$ cat config.mk
export PLATFORM = ihp-sg13g2
export DESIGN_NAME = mdu_unit_flat
export DESIGN_NICKNAME = d
export VERILOG_FILES = /design/src/rtl/mdu_unit_if.sv /design/src/rtl/mdu_unit.sv /design/src/flat_wrapper.sv
export SDC_FILE = /design/constraint.sdc
export NUM_CORES = 2
export LEC_CHECK = 0
export ABC_AREA = 1
export BUFFER_PORTS_ARGS = -buffer_cell sg13g2_buf_2
export CORE_ASPECT_RATIO = 0.5
export CORE_MARGIN = 20
export CORE_UTILIZATION = 40
export DETAILED_ROUTE_END_ITERATION = 7
export PLACE_DENSITY = 0.65
export SLEW_MARGIN = 20
export SYNTH_ARGS = -nofsm -noshare
export SYNTH_HDL_FRONTEND = slang
export SYNTH_SLANG_ARGS = --single-unit
$ cat constraint.sdc
create_clock -name clk -period 8.6 [get_ports clk]
set_input_delay 0 -clock clk [delete_from_list [all_inputs] [get_ports clk]]
set_output_delay 0 -clock clk [all_outputs]
set_load 0.01 [all_outputs]
$ cat src/rtl/mdu_unit_if.sv
// ---------------------------------------------------------------------------
// mdu_unit_if
//   Issue/result bundle between a reservation-station entry (master) and the
//   multiply/divide unit (slave).
//
//   in_valid     issue strobe
//   in_op        funct3: MUL/MULH/MULHSU/MULHU/DIV/DIVU/REM/REMU
//   in_value1/2  rs1 / rs2 operands
//   in_rob_tag   destination ROB tag (non-zero)
//   out_busy     unit cannot accept an op this cycle
//   out_valid    one-cycle result strobe
//   out_value    result, zero while out_valid is low
//   out_rob_tag  result tag, zero while out_valid is low
// ---------------------------------------------------------------------------
interface mdu_unit_if #(
  parameter int XLEN  = 32,
  parameter int TAG_W = 4
);
  logic             in_valid;
  logic [2:0]       in_op;
  logic [XLEN-1:0]  in_value1;
  logic [XLEN-1:0]  in_value2;
  logic [TAG_W-1:0] in_rob_tag;
  logic             out_busy;
  logic             out_valid;
  logic [XLEN-1:0]  out_value;
  logic [TAG_W-1:0] out_rob_tag;

  modport master (
    output in_valid, in_op, in_value1, in_value2, in_rob_tag,
    input  out_busy, out_valid, out_value, out_rob_tag
  );

  modport slave (
    input  in_valid, in_op, in_value1, in_value2, in_rob_tag,
    output out_busy, out_valid, out_value, out_rob_tag
  );
endinterface

$ cat src/rtl/mdu_unit.sv
// ---------------------------------------------------------------------------
// mdu_unit
//   Multi-cycle RV32M/RV64M multiply/divide unit. One op in flight; the result
//   is broadcast for one cycle with its ROB tag (tag 0 = no result).
//   Multiplies complete MUL_LAT edges after accept (accept edge counts as 1),
//   divides use radix-2 restoring iteration on magnitudes (XLEN+1 edges),
//   divide-by-zero and signed overflow resolve at accept (1 edge).
//
//   Ports
//     clk          clock
//     rst          synchronous active-low reset
//     rdy          global enable; low freezes all state and outputs
//     in_rollback  flush; returns to IDLE and blocks accept that edge
//     bus          mdu_unit_if.slave issue/result bundle
//
//   Build option
//     MDU_DIV_EARLY_OUT_EN  when defined, dividend magnitude < divisor
//                           magnitude finishes at accept, and operands whose
//                           magnitudes fit in XLEN/2 bits iterate only XLEN/2
//                           times. Results are unchanged.
// ---------------------------------------------------------------------------
module mdu_unit #(
  parameter int XLEN    = 32,
  parameter int TAG_W   = 4,
  parameter int MUL_LAT = 3
) (
  input  logic     clk,
  input  logic     rst,
  input  logic     rdy,
  input  logic     in_rollback,
  mdu_unit_if.slave bus
);

  typedef enum logic [1:0] {S_IDLE, S_MUL, S_DIV, S_DONE} state_e;

  localparam int CNT_MAX = (XLEN > MUL_LAT) ? XLEN : MUL_LAT;
  localparam int CNT_W   = $clog2(CNT_MAX + 1);
  localparam logic [XLEN-1:0] MOST_NEG = {1'b1, {(XLEN-1){1'b0}}};

  state_e           state_q, state_d, start_state;
  logic [CNT_W-1:0] cnt_q;
  logic [XLEN-1:0]  rem_q, quo_q, dvsr_q, result_q;
  logic             neg_quo_q, neg_rem_q, want_rem_q;
  logic [TAG_W-1:0] tag_q;

  logic busy, done, accept, last_step;
  assign busy      = (state_q == S_MUL) || (state_q == S_DIV);
  assign done      = (state_q == S_DONE);
  assign accept    = rdy && !in_rollback && bus.in_valid && !busy;
  assign last_step = (cnt_q == CNT_W'(1));

  // ---------------- operand decode ----------------
  logic [XLEN-1:0] v1, v2;
  logic            is_div, want_rem, div_signed;
  assign v1         = bus.in_value1;
  assign v2         = bus.in_value2;
  assign is_div     = bus.in_op[2];
  assign want_rem   = bus.in_op[1];
  assign div_signed = !bus.in_op[0];

  // ---------------- multiply (single product, latency padded by counter) ----
  // Operands are extended to 2*XLEN so one unsigned multiply covers all
  // signedness combinations modulo 2^(2*XLEN).
  logic              mul_a_signed, mul_b_signed;
  logic [2*XLEN-1:0] mul_a, mul_b, mul_prod;
  logic [XLEN-1:0]   mul_result;
  assign mul_a_signed = bus.in_op[1] ^ bus.in_op[0];      // MULH, MULHSU
  assign mul_b_signed = (bus.in_op[1:0] == 2'b01);        // MULH
  assign mul_a        = {{XLEN{mul_a_signed & v1[XLEN-1]}}, v1};
  assign mul_b        = {{XLEN{mul_b_signed & v2[XLEN-1]}}, v2};
  assign mul_prod     = mul_a * mul_b;
  assign mul_result   = (bus.in_op[1:0] == 2'b00) ? mul_prod[XLEN-1:0]
                                                  : mul_prod[2*XLEN-1:XLEN];

  // ---------------- divide setup ----------------
  logic            sign1, sign2;
  logic [XLEN-1:0] mag1, mag2, quick_result;
  logic            div_zero, div_ovf, div_early, div_half, div_quick;
  assign sign1    = div_signed & v1[XLEN-1];
  assign sign2    = div_signed & v2[XLEN-1];
  assign mag1     = sign1 ? -v1 : v1;
  assign mag2     = sign2 ? -v2 : v2;
  assign div_zero = (v2 == '0);
  assign div_ovf  = div_signed && (v1 == MOST_NEG) && (v2 == '1);

`ifdef MDU_DIV_EARLY_OUT_EN
  assign div_early = (mag1 < mag2);
  assign div_half  = (mag1[XLEN-1:XLEN/2] == '0) && (mag2[XLEN-1:XLEN/2] == '0);
`else
  assign div_early = 1'b0;
  assign div_half  = 1'b0;
`endif

  assign div_quick = div_zero || div_ovf || div_early;

  // NOTE: every always_comb output gets a default first so no path leaves it
  // unassigned; a missing default infers a latch.
  always_comb begin
    quick_result = want_rem ? v1 : '0;   // early-out: q = 0, r = dividend
    if (div_zero)     quick_result = want_rem ? v1 : '1;
    else if (div_ovf) quick_result = want_rem ? '0 : v1;
  end

  // ---------------- one restoring-division step ----------------
  logic [XLEN:0]   rem_shift, trial;
  logic            trial_ok;
  logic [XLEN-1:0] rem_next, quo_next, quo_fix, rem_fix, div_result;
  always_comb begin
    rem_shift  = {rem_q, quo_q[XLEN-1]};
    trial      = rem_shift - {1'b0, dvsr_q};
    trial_ok   = !trial[XLEN];
    rem_next   = trial_ok ? trial[XLEN-1:0] : rem_shift[XLEN-1:0];
    quo_next   = {quo_q[XLEN-2:0], trial_ok};
    quo_fix    = neg_quo_q ? -quo_next : quo_next;
    rem_fix    = neg_rem_q ? -rem_next : rem_next;
    div_result = want_rem_q ? rem_fix : quo_fix;
  end

  // ---------------- FSM: state register ----------------
  // NOTE: sequential state uses non-blocking assignments so every flop sees
  // the pre-edge values of the others regardless of evaluation order.
  always_ff @(posedge clk) begin
    if (!rst) state_q <= S_IDLE;
    else      state_q <= state_d;
  end

  // ---------------- FSM: next state ----------------
  always_comb begin
    if (!is_div) start_state = (MUL_LAT == 1) ? S_DONE : S_MUL;
    else         start_state = div_quick ? S_DONE : S_DIV;
  end

  always_comb begin
    state_d = state_q;
    if (rdy) begin
      if (in_rollback) begin
        state_d = S_IDLE;
      end else begin
        case (state_q)
          S_IDLE, S_DONE: state_d = bus.in_valid ? start_state : S_IDLE;
          S_MUL, S_DIV:   if (last_step) state_d = S_DONE;
          default:        state_d = S_IDLE;
        endcase
      end
    end
  end

  // ---------------- datapath registers ----------------
  // NOTE: these are plain registers, not a memory array, so they take the
  // synchronous reset along with the FSM.
  always_ff @(posedge clk) begin
    if (!rst) begin
      cnt_q      <= '0;
      rem_q      <= '0;
      quo_q      <= '0;
      dvsr_q     <= '0;
      result_q   <= '0;
      neg_quo_q  <= 1'b0;
      neg_rem_q  <= 1'b0;
      want_rem_q <= 1'b0;
      tag_q      <= '0;
    end else if (accept) begin
      tag_q <= bus.in_rob_tag;
      if (!is_div) begin
        result_q <= mul_result;
        cnt_q    <= CNT_W'(MUL_LAT - 1);
      end else if (div_quick) begin
        result_q <= quick_result;
      end else begin
        rem_q      <= '0;
        quo_q      <= div_half ? (mag1 << (XLEN/2)) : mag1;
        dvsr_q     <= mag2;
        neg_quo_q  <= sign1 ^ sign2;
        neg_rem_q  <= sign1;
        want_rem_q <= want_rem;
        cnt_q      <= div_half ? CNT_W'(XLEN/2) : CNT_W'(XLEN);
      end
    end else if (rdy && !in_rollback && busy) begin
      cnt_q <= cnt_q - CNT_W'(1);
      if (state_q == S_DIV) begin
        rem_q <= rem_next;
        quo_q <= quo_next;
        // Sign fixup lands with the final quotient bit.
        if (last_step) result_q <= div_result;
      end
    end
  end

  // ---------------- FSM: outputs ----------------
  always_comb begin
    bus.out_busy    = busy;
    bus.out_valid   = done;
    bus.out_value   = done ? result_q : '0;
    bus.out_rob_tag = done ? tag_q : '0;
  end

endmodule

$ cat src/flat_wrapper.sv
// flat-port wrapper written by rule: the top's interface ports become plain ports
module mdu_unit_flat 
#(
  parameter int XLEN    = 32,
  parameter int TAG_W   = 4,
  parameter int MUL_LAT = 3
)
  (clk, rst, rdy, in_rollback, bus_in_valid, bus_in_op, bus_in_value1, bus_in_value2, bus_in_rob_tag, bus_out_busy, bus_out_valid, bus_out_value, bus_out_rob_tag);
  mdu_unit_if #(.XLEN(XLEN), .TAG_W(TAG_W)) bus_i ();
  input  logic clk;
  input  logic rst;
  input  logic rdy;
  input  logic in_rollback;
  input wire logic [$bits(bus_i.in_valid)-1:0] bus_in_valid;
  input wire logic [$bits(bus_i.in_op)-1:0] bus_in_op;
  input wire logic [$bits(bus_i.in_value1)-1:0] bus_in_value1;
  input wire logic [$bits(bus_i.in_value2)-1:0] bus_in_value2;
  input wire logic [$bits(bus_i.in_rob_tag)-1:0] bus_in_rob_tag;
  output wire logic [$bits(bus_i.out_busy)-1:0] bus_out_busy;
  output wire logic [$bits(bus_i.out_valid)-1:0] bus_out_valid;
  output wire logic [$bits(bus_i.out_value)-1:0] bus_out_value;
  output wire logic [$bits(bus_i.out_rob_tag)-1:0] bus_out_rob_tag;
  assign bus_i.in_valid = bus_in_valid;
  assign bus_i.in_op = bus_in_op;
  assign bus_i.in_value1 = bus_in_value1;
  assign bus_i.in_value2 = bus_in_value2;
  assign bus_i.in_rob_tag = bus_in_rob_tag;
  assign bus_out_busy = bus_i.out_busy;
  assign bus_out_valid = bus_i.out_valid;
  assign bus_out_value = bus_i.out_value;
  assign bus_out_rob_tag = bus_i.out_rob_tag;
  mdu_unit #(.XLEN(XLEN), .TAG_W(TAG_W), .MUL_LAT(MUL_LAT)) u_core (.clk(clk), .rst(rst), .rdy(rdy), .in_rollback(in_rollback), .bus(bus_i));
endmodule
After elaboration in Yosys (flattened, before gate mapping)

Index checks and enable logic that the tools add are counted.

$add $sub $neg: 6
$mul: 1
Divide/modulo/power cells: 0
$lt $le $gt $ge: 0
Equality and inequality tests: 12
Shift-type cells: 0
Mux-type cells: 40
Bitwise logic cells: 7
Reductions and logical operators: 25

Operators with widths:

| operator                                          | number |
|---|---|
| 2-to-1 mux 32 bit                                 | 29 |
| negator 32 bit                                    | 4 |
| == test 32 bit (second input constant)            | 2 |
| multiplier 33 x 33 -> 64 bit                      | 1 |
| subtractor 33 x 32 -> 33 bit                      | 1 |
| logical NOT 32 bit                                | 1 |
| 2-to-1 mux 6 bit                                  | 4 |
| 2-to-1 mux 2 bit                                  | 4 |
| AND reduction 4 bit                               | 2 |
| == test 6 x 1 -> 1 bit (second input constant)    | 1 |
| logical AND 1 bit                                 | 6 |
| != test 3 bit (second input constant)             | 2 |
| nonzero test 2 bit                                | 3 |
| subtractor 6 x 1 -> 6 bit (second input constant) | 1 |
| AND 1 bit                                         | 4 |
| == test 2 x 1 -> 1 bit (second input constant)    | 2 |
| == test 2 bit (second input constant)             | 2 |
| logical NOT 1 bit                                 | 4 |
| logical NOT 2 bit                                 | 2 |
| 2-to-1 mux 4 bit                                  | 1 |
| != test 2 bit (second input constant)             | 2 |
| one-hot mux 2 bit (2 select lines)                | 1 |
| AND reduction 2 bit                               | 2 |
| OR reduction 2 bit                                | 2 |
| 6 further kinds                                   | 8 |

Register bits: 143
Latch bits: 0
Memory bits (writable): 0
Memory bits (read-only): 0
Output and inout port bits: 38
Word-level logic and storage cells: 101
Memories kept: 0

Depth between registers and ports, before layout

Depth after elaboration: 9
Depth in mapped cells: 74

Worst setup path after synthesis

OpenSTA, ideal clock, no wires.

Path kind: register to register
Start point: register u_core.rem_q[0]
End point: register u_core.result_q[31]
Setup time: 0.123 ns
Arrival time: 4.366 ns
Data required time: 8.477 ns
Setup slack: 4.112 ns
Cell stages (with the launch flop): 63
Buffers on the path: 8
Path through: dfrbpq_1 > buf_4 > xor2_1 > inv_1 > a21oi_2 > a21oi_1 > a21oi_2 > a21oi_2 > a21oi_2 > a21oi_2 > nand2_1 > nand2_2 > a21oi_1 > inv_1 > a21o_1 > buf_2 > nand2_2 > nand2_2 > (+27 left out) > buf_2 > nor2_2 > nand3_1 > buf_1 > nor2_2 > nand3_1 > buf_2 > nor4_1 > nand3_1 > buf_2 > nor2b_2 > inv_1 > o21ai_1 > a21oi_1 > o21ai_1 > nand2_1 > a21oi_1 > a21oi_2

Longest elaborated chain between the ends: 9
Elaborated cells between the ends (all ways): 12

RTL lines:

| item                                                          | RTL line                         | text |
|---|---|---|
| from (decl)                                                   | mdu_unit.sv:42                   | `logic [XLEN-1:0] rem_q, quo_q, dvsr_q, result_q;` |
| from (signal assigned)                                        | mdu_unit.sv:181                  | `rem_q <= rem_next;` |
| subtractor 33 x 32 -> 33 bit                                  | mdu_unit.sv:110                  | `trial = rem_shift - {1'b0, dvsr_q};` |
| 2-to-1 mux 32 bit / logical NOT 1 bit (equally long branches) | mdu_unit.sv:112, mdu_unit.sv:111 |  |
| negator 32 bit, on equally long branches                      | mdu_unit.sv:115, mdu_unit.sv:114 |  |
| 2-to-1 mux 32 bit, on equally long branches                   | mdu_unit.sv:115, mdu_unit.sv:114 |  |
| 2-to-1 mux 32 bit *                                           | mdu_unit.sv:116                  | `div_result = want_rem_q ? rem_fix : quo_fix;` |
| 2-to-1 mux 32 bit *                                           | mdu_unit.sv:184                  | `if (last_step) result_q <= div_result;` |
| 2-to-1 mux 32 bit *                                           | mdu_unit.sv:180                  | `if (state_q == S_DIV) begin` |
| 2-to-1 mux 32 bit *                                           | mdu_unit.sv:178                  | `end else if (rdy && !in_rollback && busy) begin` |
| 2-to-1 mux 32 bit *                                           | mdu_unit.sv:162                  | `end else if (accept) begin` |
| to (signal assigned)                                          | mdu_unit.sv:165                  | `result_q <= mul_result;` |
| to (signal assigned)                                          | mdu_unit.sv:168                  | `result_q <= quick_result;` |
| to (signal assigned)                                          | mdu_unit.sv:184                  |  |
| to (decl)                                                     | mdu_unit.sv:42                   |  |

Mark *: on every way between the ends. The rest lies on a longest branch, timed or not. The select of a mux whose other input is x is not followed.
A chain may end at the register's enable or synchronous reset.

Worst setup path in the final report

Start point: input port bus_in_op[0]
End point: register u_core.result_q[30]

Longest elaborated chain between the ends: 8
Elaborated cells between the ends (all ways): 18

RTL lines:

| item                                                                 | RTL line           | text |
|---|---|---|
| from (decl)                                                          | flat_wrapper.sv:15 | `input wire logic [$bits(bus_i.in_op)-1:0] bus_in_op;` |
| branches (longest 8 deep; another with multiplier 33 x 33 -> 64 bit) | n/a                |  |

Several ways; the timed one is not identified. The select of a mux whose other input is x is not followed.

==> qor.txt <==
Status = complete, but fails checks
Failing checks = max-fanout violations
Die X-Extent = 762 um
Tap Cells = 0
Maxcap violations = 0
Port Buffers = 113
Setup crit start kind = input port
I/O pin cnt = 114
Fin Hold WS = 0.0498 ns
Max stage delay on crit path = 0.43 ns
Initial antenna violation count = 3
Clock buffer count from CTS = 49
# rows = 94
Worst-margin pin slew = 0.816 ns
Clk sinks = 143
Post-Syn Area = 104,000 sq um
Yosys warning count = 1
# diodes = 0
Crit path kind = in -> reg
Top-area cell type share of the netlist area = 17.7%
Via count = 59,900
# DRC = 0
Worst R2R Setup Slack = 2.80 ns
Clk Latency, worst-skew pair = 0.30 ns
Fin Setup TNS = 0 ns
CTS tree = built
Syn avg cell area = 10.5 sq um
Fmax = 0.160 GHz
Drt total wl = 253 mm
Layout area overhead = -0.102%
Root buf cell = buf_16
Hold Violations, Final = 0
Most frequent CP cell = xor2_1
RSZ-0062 raised after global routing = false
DPL Wire Length = 222 mm
Final ANT Viol Nets = 0
Crit. End Element = flip-flop
Finished Core Util = 40.6%
Slew Viols, Final = 0
Hold buffers post-CTS = 8
Worst Hold Class = in -> reg
Clock Skew = 0.0108 ns
H-tree depth = 5
Drt first pass iters = 5
CTS resizes = 0
Endpoints failing setup = 0
Seq/Total Area, Yosys = 6.73%
Grt ovf = 0
Crit path DAT = 6.43 ns
Initial DRC count = 3,124
Fin crit period = 6.26 ns
Total Routing Usage GR = 10.3%
Fin crit share = 72.8%
Unique cell type count in the Yosys netlist = 38
Slowest CP cell = xor2_1
NumNets Final = 10,200
Initial Util = 40.6%
Ratio of cells with drive above 1 in the final layout = 4.59%
Max-fanout violation count = 1
Clk pin slew, worst setup/hold paths = 0.02 ns
Chip Height = 401 um
Syn Inst Count = 9,955
CP Data Required Time = 8.77 ns
Largest area contributor in the netlist = xor2_1
Core area = 256,000 sq um
Synth area leaders = xor2_1 (18%), nand2_1 (13%), xnor2_1 (12%)
Delay-heaviest family, CP = XOR/XNOR gates
Slew headroom = 67.4%
Die Area = 305,000 sq um
Routed WL per cell = 24.8 um
First-pass GRT wire length = 379 mm
Largest net degree at the start of global routing = 17
Worst-path fanout max = 8
Clock tree buffer depth = 3
CP Buf/Inv Count = 6
Routability cong. = 0.523
Seq cells post-synth = 143
Routed vias/inst = 5.89
Post-CTS setup buffer count = 0
Vias in the first global route = 56,800
cells in the mapped netlist (all sizes together):
master and count:
tiehi 1, nand3b 30, nor4 8, o21ai 501
a21oi 873, nand2b 291, a22oi 117, dfrbpq 143
nor3 53, a21o 289, xnor2 883, or2 12
and3 4, a221oi 44, nand3 342, buf 586
and2 315, xor2 1269, mux2 2, nor2 826
nand2 2032, inv 1096, nand4 20, nor2b 218
placed cells by master, fill, tap and decap left out, types with 2 or more instances in the layout:
| master | count |
|---|---|
| nand3_1 | 342 |
| buf_2 | 115 |
| dlygate4sd3_1 | 8 |
| tiehi | 143 |
| or2_2 | 2 |
| inv_4 | 4 |
| buf_16 | 49 |
| a21oi_1 | 855 |
| and2_1 | 315 |
| nand2b_1 | 278 |
| nand3b_1 | 30 |
| nor2b_1 | 217 |
| nand2b_2 | 13 |
| inv_2 | 25 |
| a221oi_1 | 44 |
| dfrbpq_1 | 143 |
| nand2_2 | 208 |
| nor2_1 | 801 |
| xnor2_1 | 883 |
| nand2_1 | 1824 |
| nand4_1 | 20 |
| nor2_2 | 25 |
| o21ai_1 | 501 |
| or2_1 | 10 |
| inv_1 | 1082 |
| nor3_1 | 47 |
| buf_1 | 478 |
| and3_1 | 4 |
| a21oi_2 | 18 |
| a21o_1 | 289 |
| nor4_1 | 7 |
| a22oi_1 | 117 |
| nor3_2 | 6 |
| mux2_1 | 2 |
| xor2_1 | 1269 |
sequential cells by signal, summed over array words and instances, names as in the netlist:
name               flops
u_core.tag_q           4
u_core.quo_q          32
u_core.state_q         2
u_core.dvsr_q         32
u_core.cnt_q           6
u_core.neg_quo_q       1
u_core.neg_rem_q       1
u_core.want_rem_q      1
u_core.result_q       32
u_core.rem_q          32
through the flow:
stage | cells | area, sq um | worst slack, ns
floorplan | 10100 | 105000 | 4.11
global placement | 10100 | 102000 | 2.26
detailed placement | 10100 | 102000 | 2.28
CTS | 10200 | 104000 | 2.59
global route | 10200 | 104000 | 1.88
finish | 10200 | 104000 | 2.34
final cells by class:
class	count	area [sq um]
Clock inverter	15	81.6
Timing Repair Buffer	601	4640
Multi-Input combinational cell	8129	83000
Inverter	1096	6030
Clock buffer	49	2220
Fill cell	17200	152000
Tie cell	143	1040
Sequential cell	143	7010
metal layers:
layer / vias to the layer above / track usage, % / routed length, um
Metal1: 31300 / - / -
Metal2: 27000 / 23.8 / 123000
Metal4: 33 / 0.518 / 14700
Metal3: 1605 / 17.2 / 113000
Metal5: - / 0.221 / 1550
logic make-up (layout without fill, tap and decap cells):
family | Yosys count | in the layout | synth area share (%)
compound gates | 1824 | 1824 | 17.4
xor+xnor | 2152 | 2152 | 30.0
buf+inv | 1682 | 1761 | 13.6
flops | 143 | 143 | 6.73
mux | 2 | 2 | 0.0348
other cells | 1 | 143 | 0.00697
simple gates | 4151 | 4151 | 32.3
worst paths after layout:
| check | startpoint | to | depth (start not counted) |
|---|---|---|---|
| max | bus_in_op[0] | u_core.result_q[30] | 39 |
| min | rdy | u_core.state_q[0] | 3 |
| max reg2reg | u_core.quo_q[31] | u_core.result_q[28] | 53 |
| min reg2reg | u_core.tag_q[2] | u_core.tag_q[2] | 2 |
worst reg2reg max path: cells and delay by family (launching register included):
family,cells,stage delay [ns]
flip-flops,1,0.23
AND/OR/NAND/NOR,35,3.28
buffers and inverters,4,0.63
XOR/XNOR,1,0.10
AO/OA/AOI/OAI,13,1.42
Power is left out: the tool's default activity adds up to more than one toggle a clock period on the data nets, which glitch-free logic cannot reach.
